===== src/rtl/mips_pkg.sv =====
// Shared myMIPS definitions: opcodes, ALU commands and the ID/EX control bundle.
package mips_pkg;

    localparam int unsigned DATA_W = 16;
    localparam int unsigned REG_AW = 3;

    localparam logic [3:0] OP_RTYPE = 4'h0;
    localparam logic [3:0] OP_ADDI  = 4'h1;
    localparam logic [3:0] OP_LW    = 4'h2;
    localparam logic [3:0] OP_SW    = 4'h3;
    localparam logic [3:0] OP_BEQ   = 4'h4;
    localparam logic [3:0] OP_ANDI  = 4'h6;
    localparam logic [3:0] OP_ORI   = 4'h7;
    localparam logic [3:0] OP_J     = 4'h8;

    localparam logic [2:0] ALU_ADD = 3'b000;
    localparam logic [2:0] ALU_SUB = 3'b001;
    localparam logic [2:0] ALU_SHL = 3'b010;
    localparam logic [2:0] ALU_SGT = 3'b011;
    localparam logic [2:0] ALU_SHR = 3'b100;
    localparam logic [2:0] ALU_AND = 3'b101;
    localparam logic [2:0] ALU_OR  = 3'b110;
    localparam logic [2:0] ALU_EQ  = 3'b111;

    typedef struct packed {
        logic [2:0]        cmd;
        logic [REG_AW-1:0] rs;
        logic [REG_AW-1:0] rt;
        logic [REG_AW-1:0] wr_addr;
        logic [DATA_W-1:0] imm;
        logic              use_imm;
        logic              reg_we;
        logic              mem_rd;
        logic              mem_wr;
        logic              branch;
        logic              jump;
        logic              illegal;
        logic              uses_rs;
        logic              uses_rt;
    } idex_ctrl_t;

    function automatic logic [DATA_W-1:0] sext6(input logic [5:0] v);
        return {{(DATA_W-6){v[5]}}, v};
    endfunction

    function automatic logic [DATA_W-1:0] zext6(input logic [5:0] v);
        return {{(DATA_W-6){1'b0}}, v};
    endfunction

    function automatic logic [DATA_W-1:0] zext12(input logic [11:0] v);
        return {{(DATA_W-12){1'b0}}, v};
    endfunction

endpackage


===== src/rtl/instr_decode.sv =====
// Combinational decode of one 16-bit myMIPS word into the ID/EX control bundle.
module instr_decode
    import mips_pkg::*;
(
    input  logic [15:0] instr_i,
    output idex_ctrl_t  ctrl_o
);

    logic [3:0] op;

    always_comb begin
        op             = instr_i[15:12];
        ctrl_o         = '0;
        ctrl_o.rs      = instr_i[11:9];
        ctrl_o.rt      = instr_i[8:6];
        unique case (op)
            OP_RTYPE: begin
                ctrl_o.cmd     = instr_i[2:0];
                ctrl_o.wr_addr = instr_i[5:3];
                ctrl_o.reg_we  = 1'b1;
                ctrl_o.uses_rs = 1'b1;
                ctrl_o.uses_rt = 1'b1;
            end
            OP_ADDI, OP_LW: begin
                ctrl_o.cmd     = ALU_ADD;
                ctrl_o.imm     = sext6(instr_i[5:0]);
                ctrl_o.use_imm = 1'b1;
                ctrl_o.wr_addr = instr_i[8:6];
                ctrl_o.reg_we  = 1'b1;
                ctrl_o.mem_rd  = (op == OP_LW);
                ctrl_o.uses_rs = 1'b1;
            end
            OP_SW: begin
                ctrl_o.cmd     = ALU_ADD;
                ctrl_o.imm     = sext6(instr_i[5:0]);
                ctrl_o.use_imm = 1'b1;
                ctrl_o.mem_wr  = 1'b1;
                ctrl_o.uses_rs = 1'b1;
                ctrl_o.uses_rt = 1'b1;
            end
            OP_BEQ: begin
                // Offset goes to the branch adder; the ALU compares rs and rt.
                ctrl_o.cmd     = ALU_EQ;
                ctrl_o.imm     = sext6(instr_i[5:0]);
                ctrl_o.branch  = 1'b1;
                ctrl_o.uses_rs = 1'b1;
                ctrl_o.uses_rt = 1'b1;
            end
            OP_ANDI, OP_ORI: begin
                ctrl_o.cmd     = (op == OP_ANDI) ? ALU_AND : ALU_OR;
                ctrl_o.imm     = zext6(instr_i[5:0]);
                ctrl_o.use_imm = 1'b1;
                ctrl_o.wr_addr = instr_i[8:6];
                ctrl_o.reg_we  = 1'b1;
                ctrl_o.uses_rs = 1'b1;
            end
            OP_J: begin
                ctrl_o.cmd  = ALU_ADD;
                ctrl_o.imm  = zext12(instr_i[11:0]);
                ctrl_o.jump = 1'b1;
            end
            default: begin
                ctrl_o.illegal = 1'b1;
            end
        endcase
        // r0 is hardwired to zero, so writing it is pointless and must not stall.
        if (ctrl_o.wr_addr == '0) begin
            ctrl_o.reg_we = 1'b0;
        end
    end

endmodule


===== src/rtl/id_issue.sv =====
// myMIPS decode-and-issue stage: ID/EX register, handshake, load-use bubble, flush.
// Optional sticky illegal-opcode flag under DECODE_ILLEGAL_TRAP_EN.
module id_issue
    import mips_pkg::*;
#(
    parameter int unsigned XLEN = 16,
    parameter int unsigned RAW  = 3
) (
    input  logic            clk,
    input  logic            rst_n,
    input  logic            in_valid,
    input  logic [15:0]     in_instr,
    output logic            in_ready,
    input  logic            flush,
    input  logic            out_ready,
    output logic            ex_valid,
    output logic [2:0]      ex_cmd,
    output logic [RAW-1:0]  ex_rs,
    output logic [RAW-1:0]  ex_rt,
    output logic [RAW-1:0]  ex_wr_addr,
    output logic [XLEN-1:0] ex_imm,
    output logic            ex_use_imm,
    output logic            ex_reg_we,
    output logic            ex_mem_rd,
    output logic            ex_mem_wr,
    output logic            ex_branch,
    output logic            ex_jump,
    output logic [RAW-1:0]  rf_ra1,
    output logic [RAW-1:0]  rf_ra2
`ifdef DECODE_ILLEGAL_TRAP_EN
    ,
    output logic            illegal
`endif
);

    idex_ctrl_t dec;
    idex_ctrl_t ctrl_d, ctrl_q;
    logic       valid_d, valid_q;
    logic       hazard;
    logic       accept;

    instr_decode u_decode (
        .instr_i (in_instr),
        .ctrl_o  (dec)
    );

    assign rf_ra1 = in_instr[11:9];
    assign rf_ra2 = in_instr[8:6];

    assign hazard = valid_q & ctrl_q.mem_rd & ctrl_q.reg_we &
                    ((dec.uses_rs & (dec.rs == ctrl_q.wr_addr)) |
                     (dec.uses_rt & (dec.rt == ctrl_q.wr_addr)));

    assign in_ready = (~valid_q | out_ready) & ~hazard & ~flush;
    assign accept   = in_valid & in_ready;

    always_comb begin
        valid_d = valid_q;
        ctrl_d  = ctrl_q;
        if (flush) begin
            valid_d = 1'b0;
        end else if (accept) begin
            valid_d = 1'b1;
            ctrl_d  = dec;
        end else if (valid_q & ~out_ready) begin
            valid_d = valid_q;
        end else begin
            // Drain, or the load-use bubble while the consumer waits upstream.
            valid_d = 1'b0;
        end
    end

    always_ff @(posedge clk) begin
        if (!rst_n) begin
            valid_q <= 1'b0;
            ctrl_q  <= '0;
        end else begin
            valid_q <= valid_d;
            ctrl_q  <= ctrl_d;
        end
    end

    assign ex_valid   = valid_q;
    assign ex_cmd     = ctrl_q.cmd;
    assign ex_rs      = ctrl_q.rs;
    assign ex_rt      = ctrl_q.rt;
    assign ex_wr_addr = ctrl_q.wr_addr;
    assign ex_imm     = ctrl_q.imm;
    assign ex_use_imm = ctrl_q.use_imm;
    assign ex_reg_we  = ctrl_q.reg_we;
    assign ex_mem_rd  = ctrl_q.mem_rd;
    assign ex_mem_wr  = ctrl_q.mem_wr;
    assign ex_branch  = ctrl_q.branch;
    assign ex_jump    = ctrl_q.jump;

    logic unused_ctrl;
    assign unused_ctrl = ^{ctrl_q.uses_rs, ctrl_q.uses_rt, ctrl_q.illegal};

`ifdef DECODE_ILLEGAL_TRAP_EN
    logic illegal_d, illegal_q;

    assign illegal_d = illegal_q | (accept & dec.illegal);

    always_ff @(posedge clk) begin
        if (!rst_n) begin
            illegal_q <= 1'b0;
        end else begin
            illegal_q <= illegal_d;
        end
    end

    assign illegal = illegal_q;
`else
    logic unused_illegal;
    assign unused_illegal = dec.illegal;
`endif

endmodule


===== config.mk =====
export PLATFORM = ihp-sg13g2
export DESIGN_NAME = id_issue
export DESIGN_NICKNAME = d
export VERILOG_FILES = /design/src/rtl/mips_pkg.sv /design/src/rtl/instr_decode.sv /design/src/rtl/id_issue.sv
export SDC_FILE = /design/constraint.sdc
export NUM_CORES = 1
export LEC_CHECK = 0
export BUFFER_PORTS_ARGS = -buffer_cell sg13g2_buf_4
export CAP_MARGIN = 10
export CORE_MARGIN = 24
export CORE_UTILIZATION = 30
export DETAILED_ROUTE_END_ITERATION = 7
export PLACE_DENSITY_LB_ADDON = 0.12
export SYNTH_ARGS = -nofsm -noshare
export SYNTH_HDL_FRONTEND = slang
export SYNTH_SLANG_ARGS = --single-unit

===== constraint.sdc =====
create_clock -name clk -period 2.2 [get_ports clk]
set_clock_uncertainty 0.15 [all_clocks]
set_input_delay 0.22 -clock clk [delete_from_list [all_inputs] [get_ports clk]]
set_output_delay 0.22 -clock clk [all_outputs]
set_load 0.02 [all_outputs]

==> results of run 1 <==
## synthesized netlist by cell type (all sizes together)
cell type	n	area, sq um
nor2	17	123.4
a21oi	12	114.3
nor3	12	116.1
and4	2	29.03
nor4	2	32.66
nor2b	3	30.84
xnor2	4	58.06
or2	1	9.072
nand4	1	10.89
or3	1	12.70
mux2	32	580.6
inv	13	76.20
nand3b	2	25.40
buf	24	315.7
a22oi	4	43.39
a21o	1	14.52
dfrbpq	32	1568
a221oi	3	43.55
nand2	8	58.06
tiehi	1	7.258
and2	41	372.0
o21ai	8	72.58
nand2b	1	9.072
xor2	3	43.55
## cell families (layout without fill, tap and decap cells)
kind of cell	Yosys count	after routing	synth area share [%]
AO/OA/AOI/OAI	28	28	7.655
buffers and inverters	37	102	10.41
flip-flops	32	32	41.62
AND/OR/NAND/NOR	91	91	22.01
other	1	32	0.1927
multiplexers	32	32	15.41
XOR/XNOR	7	7	2.698
## sequential cells by signal (all words and copies together), names as in the netlist
| register | count |
|---|---|
| ex_cmd | 3 |
| ex_valid | 1 |
| ex_wr_addr | 3 |
| ex_reg_we | 1 |
| ex_rs | 3 |
| ex_mem_wr | 1 |
| ex_use_imm | 1 |
| ex_mem_rd | 1 |
| ex_branch | 1 |
| ex_imm | 13 |
| ex_jump | 1 |
| ex_rt | 3 |
## routing by layer
metal   wire length [um]  track usage (%)  part of all wire, %
Metal3              4106            8.303                   49
Metal4                40                0                 0.48
Metal2              4263            10.37                   51
Metal5                 0                0                    0
## report_power, final
part / internal (uW) / switching [uW]
clock: 149 / 134
combinational: 87.0 / 91.8
sequential: 809 / 7.18
total: 1040 / 233
## worst max-delay path: cells and delay by family (launching register included)
kind / cells / cell delay [ns]
AND/OR/NAND/NOR: 1 / 0.20
AO/OA/AOI/OAI: 2 / 0.19
buffers and inverters: 2 / 0.37
flip-flops: 1 / 0.23
XOR/XNOR: 1 / 0.12
multiplexers: 1 / 0.18
## placed cells by master (no fill, tap or decap)
master	synthesis	layout
nor2_1	17	17
xor2_1	3	3
a21oi_2	1	1
nand4_1	1	1
tiehi	1	32
buf_4	1	71
buf_1	17	17
mux2_1	32	32
xnor2_1	4	4
nand2b_1	1	1
nor2b_1	2	2
nor3_2	1	1
a22oi_1	4	4
o21ai_1	8	8
inv_4	1	1
a21oi_1	11	11
and4_1	2	2
dfrbpq_1	32	32
nor2b_2	1	1
nor3_1	11	11
a21o_2	1	1
nor4_2	1	1
nand3b_1	2	2
a221oi_1	3	3
or3_1	1	1
nor4_1	1	1
and2_1	41	41
or2_1	1	1
nand2_1	8	8
buf_2	2	1
inv_1	12	12
## per-stage QoR
stage          hold WS (ns)  cells  util (%)  instance area [sq um]
2_1_floorplan        0.1831    259         -                   3992
3_3_place_gp         0.2076    315     39.78                   4708
3_5_place_dp         0.2111    315     39.78                   4708
4_1_cts             0.01395    324     40.88                   4839
5_1_grt             0.02173    324     40.88                   4839
6_report            0.02473    324     40.88                   4839
## area by class of cell
type,count,area (sq um)
fill,768,6998
sequential,32,1568
clock buffer,9,130.6
inverter,13,76.20
tie,32,232.2
multi-input combinational,158,1800
timing repair buffer,80,1032
## path summary, 6_finish.rpt
kind | from | to | slack [ns] | cells past startpoint
setup reg to reg | ex_wr_addr[2]$_SDFFE_PN0P_ | ex_cmd[2]$_SDFFE_PN0P_ | 0.65 | 7
hold reg to reg | ex_valid$_SDFFE_PP0P_ | ex_valid$_SDFFE_PP0P_ | 0.22 | 2
hold / removal | flush | ex_valid$_SDFFE_PP0P_ | 0.02 | 4
setup / recovery | ex_wr_addr[2]$_SDFFE_PN0P_ | ex_cmd[2]$_SDFFE_PN0P_ | 0.65 | 7
==> flow_summary.toml, run 1 <==
[floorplan]
die_h_um = 160.1
die_x_um = 160.1
nWellTaps = 0
pin_count = 63
start_util_pct = 31.82
rows = 28
core_sq_mm = 0.01184
die-area_sq_mm = 0.02562

[place]
port_buffers = 62
hpwl_mm = 6.914
place_ws_ns = 0.5114
gp_congestion = 0.5305

[clock_network]
holdBufCountCts = 0
post_cts.repair.setup_buffers = 0
clk_pin_slew_ns = 0.04
cts_tree = "done"
htree_levels = 3
cts_num_sinks = 32
cts_made_buffers = 9
clk_latency_ns = 0.23
cts.root.buffer_cell = "buf_4"
clk_path_buf_depth = 2
cts-resized-gates = 0

[sta]
timing.fmax_ghz = 0.6433
min_period_ns = 1.554
final-hold-violation-count = 0
tns_ns = 0
rsz0062_at_grt = "false"
worst_slew_pin_slew_ns = 0.3353
setup-violations-final = 0
drv_slew = 0
slew_headroom_pct = 86.63
finalCritPeriodShare_pct = 70.66
worst_slack_ns = 0.6455
drv_fanout = 0

[worst_setup_path]
cpMaxStageDelayCell = "dfrbpq_1"
critPathKind = "reg -> reg"
crit_arrival_ns = 1.52
cp_max_fo = 8
cp-end-kind = "flop"
startpoint_type = "flop"
critPathRequiredTime_ns = 2.16
slowest_delay_ns = 0.23
critical_path.cell_chain = "xnor2_1, and4_1, a21oi_2, o21ai_1, buf_1, buf_2, mux2_1"

[yosys]
synth_cell_types = 33
ys_ff_latch = 32
syn_avg_cell_area_sq_um = 16.52
synth_area_sq_mm = 0.003767
synth_cells = 228
yosys_warnings = 1
yosysSeqAreaShare_pct = 41.62

[power_and_ir_drop]
irDropWorstVdd_uv = 1930
powerDensity_mw_per_mm2 = 264.1
p_total_uw = 1278
leakagePower_uw = 0.4603

[detailed_routing]
drt_iter0_markers = 49
via_per_inst = 5.213
drt-wirelength-per-cell_um = 25.96
routed_wirelength_mm = 8.410
drtPass1Iterations = 4
drc = 0
postRouteAntennaNets = 0
via_count = 1689

[global_route]
grt_pass1_wl_mm = 12.78
antenna_found_initial = 0
grt_pass1_vias = 1894
grt_max_degree = 9
overflow = 0
grt_usage_pct = 4.623

[flow_run]
cap_violations = 0

[worst_hold_path]
holdCritPathClass = "in -> reg"

[cells_and_area]
layout-drive-gt1-share_pct = 24.07
area_growth_pct = 28.47
antennaDiodeCount = 0
finalNetCount = 347

[status]
status = "finished clean"
No activity file was read; power rests on OpenSTA's default activity.
==> run 2: changes to the inputs <==
==> constraint.sdc (replaced) <==
create_clock -name clk -period 1.3 [get_ports clk]
set_clock_uncertainty 0.15 [all_clocks]
set_input_delay 0.13 -clock clk [delete_from_list [all_inputs] [get_ports clk]]
set_output_delay 0.13 -clock clk [all_outputs]
set_load 0.02 [all_outputs]
==> flow_summary.toml, run 2 (synthesis gave the netlist of run 1 again) <==
[status]
status = "finished with violations"
violations = "setup timing"

[sta]
final-hold-violation-count = 0
setup-violations-final = 3
drv_slew = 0
min_period_ns = 1.310
drv_fanout = 0
worst_slew_pin_slew_ns = 0.2708
slew_headroom_pct = 89.20
rsz0062_at_grt = "true"
timing.fmax_ghz = 0.7635
worst_slack_ns = -0.009726
finalCritPeriodShare_pct = 100.7
tns_ns = -0.01855

[worst_hold_path]
min_delay_path_depth = 4
holdCritPathClass = "in -> reg"
hp-start = "in_instr[5]"

[place]
gp_congestion = 0.5287
place_ws_ns = -0.05312
port_buffers = 62
hpwl_mm = 7.399

[clock_network]
cts.root.buffer_cell = "buf_4"
clk_pin_slew_ns = 0.04
cts_tree = "done"
clk_path_buf_depth = 2
cts_made_buffers = 9
htree_levels = 3
clk_latency_ns = 0.23
cts_num_sinks = 32

[floorplan]
die_x_um = 160.1
die-area_sq_mm = 0.02562
die_h_um = 160.1
core_sq_mm = 0.01184
start_util_pct = 31.82
rows = 28
pin_count = 63
nWellTaps = 0

[worst_setup_path]
startpoint_type = "flop"
critPathRequiredTime_ns = 1.26
reg2reg_depth = 7
r2r_start = "ex_wr_addr[2]$_SDFFE_PN0P_"
critPathKind = "reg -> reg"
critPathLaunch = "ex_wr_addr[2]$_SDFFE_PN0P_"
cp-end-kind = "flop"
crit_arrival_ns = 1.27
cp_max_fo = 6

[global_route]
grt_pass1_wl_mm = 13.93
grt_max_degree = 9
grt_usage_pct = 4.947
overflow = 0
antenna_found_initial = 0
grt_pass1_vias = 2023

[detailed_routing]
via_per_inst = 4.989
top_layer_used = "Metal4"
routed_wirelength_mm = 8.928
drt-wirelength-per-cell_um = 24.26
via_count = 1836
metal2Wirelength_mm = 4.449
drtPass1Iterations = 4
drt_iter0_markers = 88
wl_metal3_mm = 4.329
postRouteAntennaNets = 0
drc = 0
wl_metal4_um = 148

[cells_and_area]
area_growth_pct = 40.99
finalNetCount = 386
layout-drive-gt1-share_pct = 26.36
layout_commonest_cell = "buf_4"
largest_reg_flops = 13
post-route-util_pct = 44.87
fillers = 741
antennaDiodeCount = 0
mostFrequentLayoutCells = "71 x buf_4, 45 x buf_1, 41 x and2_1"

[power_and_ir_drop]
irDropWorstVdd_uv = 5223
powerDensity_mw_per_mm2 = 429.6
p_total_uw = 2281
leakagePower_uw = 0.4392

[flow_run]
cap_violations = 0
[run 2: cell types whose count changed in the layout (fill, tap and decap cells not counted)]
cell / before / now
buf_1: 17 / 45
dfrbpq_2: 0 / 4
dfrbpq_1: 32 / 28
nor2b_1: 2 / 1
buf_2: 1 / 8
nor2b_2: 1 / 2
nor2_1: 17 / 16
buf_8: 0 / 6
nor2_2: 0 / 1
dlygate4sd3_1: 0 / 3
[run 2: report_power, final]
| group | switching (uW) | internal [uW] |
|---|---|---|
| Clock | 255 | 296 |
| Sequential | 10.8 | 1370 |
| Combinational | 167 | 183 |
| Total | 433 | 1850 |
[run 2: per-stage QoR]
| step | hold WS, ns | cell area [sq um] | std cells |
|---|---|---|---|
| after floorplan | 0.09306 | 3997 | 259 |
| after global placement | 0.1713 | 5022 | 346 |
| after detailed placement | 0.1783 | 5022 | 346 |
| after CTS | 0.01078 | 5305 | 368 |
| after global routing | 0.009846 | 5311 | 368 |
| final | 0.02619 | 5311 | 368 |
[run 2: timing repair]
item / CTS / global route
gates resized for setup: 4 / 3
hold buffers: 3 / 0
pin swaps: 7 / 6
gates cloned: 0 / 0
setup buffers: 5 / 0
setup endpoints to repair: 30 / 32
endpoints found under the hold margin: 2 / 0
[run 2: final timing paths]
kind	endpoint	slack, ns
min reg2reg	ex_jump$_SDFFE_PN0P_	0.23
max	ex_imm[0]$_SDFFE_PN0P_	-0.01
min	ex_imm[5]$_SDFFE_PN0P_	0.03
max reg2reg	ex_imm[0]$_SDFFE_PN0P_	-0.01
[run 2: layer usage]
layer	vias up	global-route usage, %
Metal1	1025	-
Metal2	787	11.23
Metal3	24	8.790
Metal4	0	0
Metal5	-	0
[run 2: final cells by class]
class | instances | area [sq um] | share of cell area (%)
multi-input cells | 158 | 1807 | 34.03
flip-flops and latches | 32 | 1575 | 29.65
repair buffers | 119 | 1453 | 27.37
tie cells | 32 | 232.2 | 4.373
clock buffers | 14 | 166.9 | 3.143
inverters | 13 | 76.20 | 1.435
[run 2: critical path, stage by stage, from the launching register on]
cell      delay [ns]
dfrbpq_2        0.20
xnor2_1         0.10
and4_1          0.18
a21oi_2         0.04
o21ai_1         0.12
buf_2           0.15
buf_8           0.10
mux2_1          0.16
==> run 3: changes to the inputs <==
--- a/config.mk
+++ b/config.mk
@@ -13,4 +13,5 @@
 export PLACE_DENSITY_LB_ADDON = 0.12
 export SYNTH_ARGS = -nofsm -noshare
 export SYNTH_HDL_FRONTEND = slang
+export SYNTH_HIERARCHICAL = 1
 export SYNTH_SLANG_ARGS = --single-unit
==> flow_summary.toml, run 3 <==
[worst_setup_path]
reg2reg_depth = 8
reg2reg_setup_slack_ns = -0.07
startpoint_type = "flop"
critical_path.cell_chain = "xnor2_1, nand4_1, buf_2, a21oi_2, nor3_2, buf_4"
r2r_start = "ex_wr_addr[2]$_SDFFE_PN0P_"
critPathLaunch = "ex_wr_addr[1]$_SDFFE_PN0P_"
cp-end-kind = "primary output"
cp_max_fo = 4
critPathRequiredTime_ns = 1.02
cpMaxStageDelayCell = "dfrbpq_2"
regToRegEndpoint = "ex_rs[1]$_SDFFE_PN0P_"
slowest_delay_ns = 0.21
crit_arrival_ns = 1.09
critPathKind = "reg -> out"

[detailed_routing]
via_count = 3447
drt-wirelength-per-cell_um = 24.47
postRouteAntennaNets = 0
drtPass1Iterations = 4
routed_wirelength_mm = 14.73
drc = 0
via_per_inst = 5.726
drt_iter0_markers = 162

[global_route]
antenna_found_initial = 0
grt_usage_pct = 5.943
overflow = 0
grt_pass1_wl_mm = 23.34
grt_max_degree = 9
grt_pass1_vias = 3565

[sta]
drv_fanout = 0
worst_slew_pin_slew_ns = 0.2816
finalCritPeriodShare_pct = 105.5
slew_headroom_pct = 88.77
drv_slew = 0
min_period_ns = 1.372
worst_slack_ns = -0.07178
final-hold-violation-count = 0
timing.hold.ws_ns = 0.03551
rsz0062_at_grt = "true"
timing.fmax_ghz = 0.7290
setup-violations-final = 35

[floorplan]
die_h_um = 185.7
rows = 35
die-area_sq_mm = 0.03447
nWellTaps = 0
die_x_um = 185.7
start_util_pct = 31.30
pin_count = 63
core_sq_mm = 0.01816

[cells_and_area]
largest_reg_flops = 16
finalNetCount = 620
layout-drive-gt1-share_pct = 21.10
area_growth_pct = 35.40
mostFrequentLayoutCells = "85 x buf_4, 67 x buf_1, 66 x nand4_1"
final_area_sq_mm = 0.007697
post-route-util_pct = 42.38
antennaDiodeCount = 0
layout_commonest_cell = "buf_4"

[place]
port_buffers = 62
place_ws_ns = -0.1565
hpwl_mm = 11.66
gp_congestion = 0.4695
post_dp_cell_area_sq_mm = 0.007125

[clock_network]
clk_path_buf_depth = 2
cts_num_sinks = 35
cts.root.buffer_cell = "buf_4"
cts_made_buffers = 9
cts_tree = "done"
clk_pin_slew_ns = 0.05
clk_latency_ns = 0.23
htree_levels = 3

[status]
violations = "setup timing"
status = "finished with violations"

[power_and_ir_drop]
leakagePower_uw = 0.6905
powerDensity_mw_per_mm2 = 343.9
p_total_uw = 2647
irDropWorstVdd_uv = 5628

[flow_run]
cap_violations = 0

[worst_hold_path]
min_delay_path_depth = 5
holdCritPathClass = "in -> reg"
hp-start = "rst_n"
whs_endpoint = "ex_valid$_SDFFE_PP0P_"

[yosys]
syn_avg_cell_area_sq_um = 13.01
synth_cells = 437
synth_area_sq_mm = 0.005685
yosys_warnings = 4
[run 3: cell types whose count changed in the layout (fill, tap and decap cells not counted), moves of 22 or more]
cell | previous run | this run
mux2_1 | 32 | 3
nand4_1 | 1 | 66
nor2_1 | 16 | 43
or2_1 | 1 | 34
o21ai_1 | 8 | 34
buf_1 | 45 | 67
nand3_1 | 0 | 34
nand2_1 | 8 | 34
[run 3: through the flow]
step           cells  setup TNS [ns]
2_1_floorplan    471               0
3_3_place_gp     575          -4.024
3_5_place_dp     576          -3.464
4_1_cts          599         -0.1013
5_1_grt          602          -4.080
6_report         602          -1.043
[run 3: worst max-delay path, delay by kind of cell (launching register included)]
| kind | cells | cell delay (ns) |
|---|---|---|
| compound gates | 1 | 0.12 |
| xor+xnor | 1 | 0.12 |
| buf+inv | 2 | 0.21 |
| flops | 1 | 0.21 |
| simple gates | 2 | 0.19 |
[run 3: layout make-up]
class,count,area (sq um)
Clock buffer,9,130.6
Tie cell,35,254.0
Fill cell,1221,10470
Sequential cell,35,1722
Inverter,10,54.43
Timing Repair Buffer,179,2388
Clock inverter,5,27.22
Multi-Input combinational cell,329,3121
[run 3: repair_timing]
item	CTS	global route
setup buffers	7	3
hold endpoints to repair	3	0
gates cloned	0	0
resized for setup	21	11
hold buffers	5	0
setup endpoints to repair	33	35
pin swaps	9	56
[run 3: worst max path at each step]
stage	endpoint	slack [ns]	depth (start not counted)
after global routing	in_ready	-0.21	6
after CTS	in_ready	-0.10	6
after global placement	ex_imm[2]$_SDFFE_PN0P_	-0.16	9
final	in_ready	-0.07	6
after floorplan	in_ready	0.09	7
after detailed placement	ex_imm[2]$_SDFFE_PN0P_	-0.16	9
[run 3: power breakdown]
group | switching (uW) | internal, uW
Clock | 315 | 266
Combinational | 261 | 260
Sequential | 21.2 | 1520
Total | 597 | 2050
[run 3: metal layers]
metal | wire length [um] | track usage [%]
Metal5 | 0 | 0
Metal2 | 7772 | 14.65
Metal4 | 375 | 0.1179
Metal3 | 6580 | 9.572
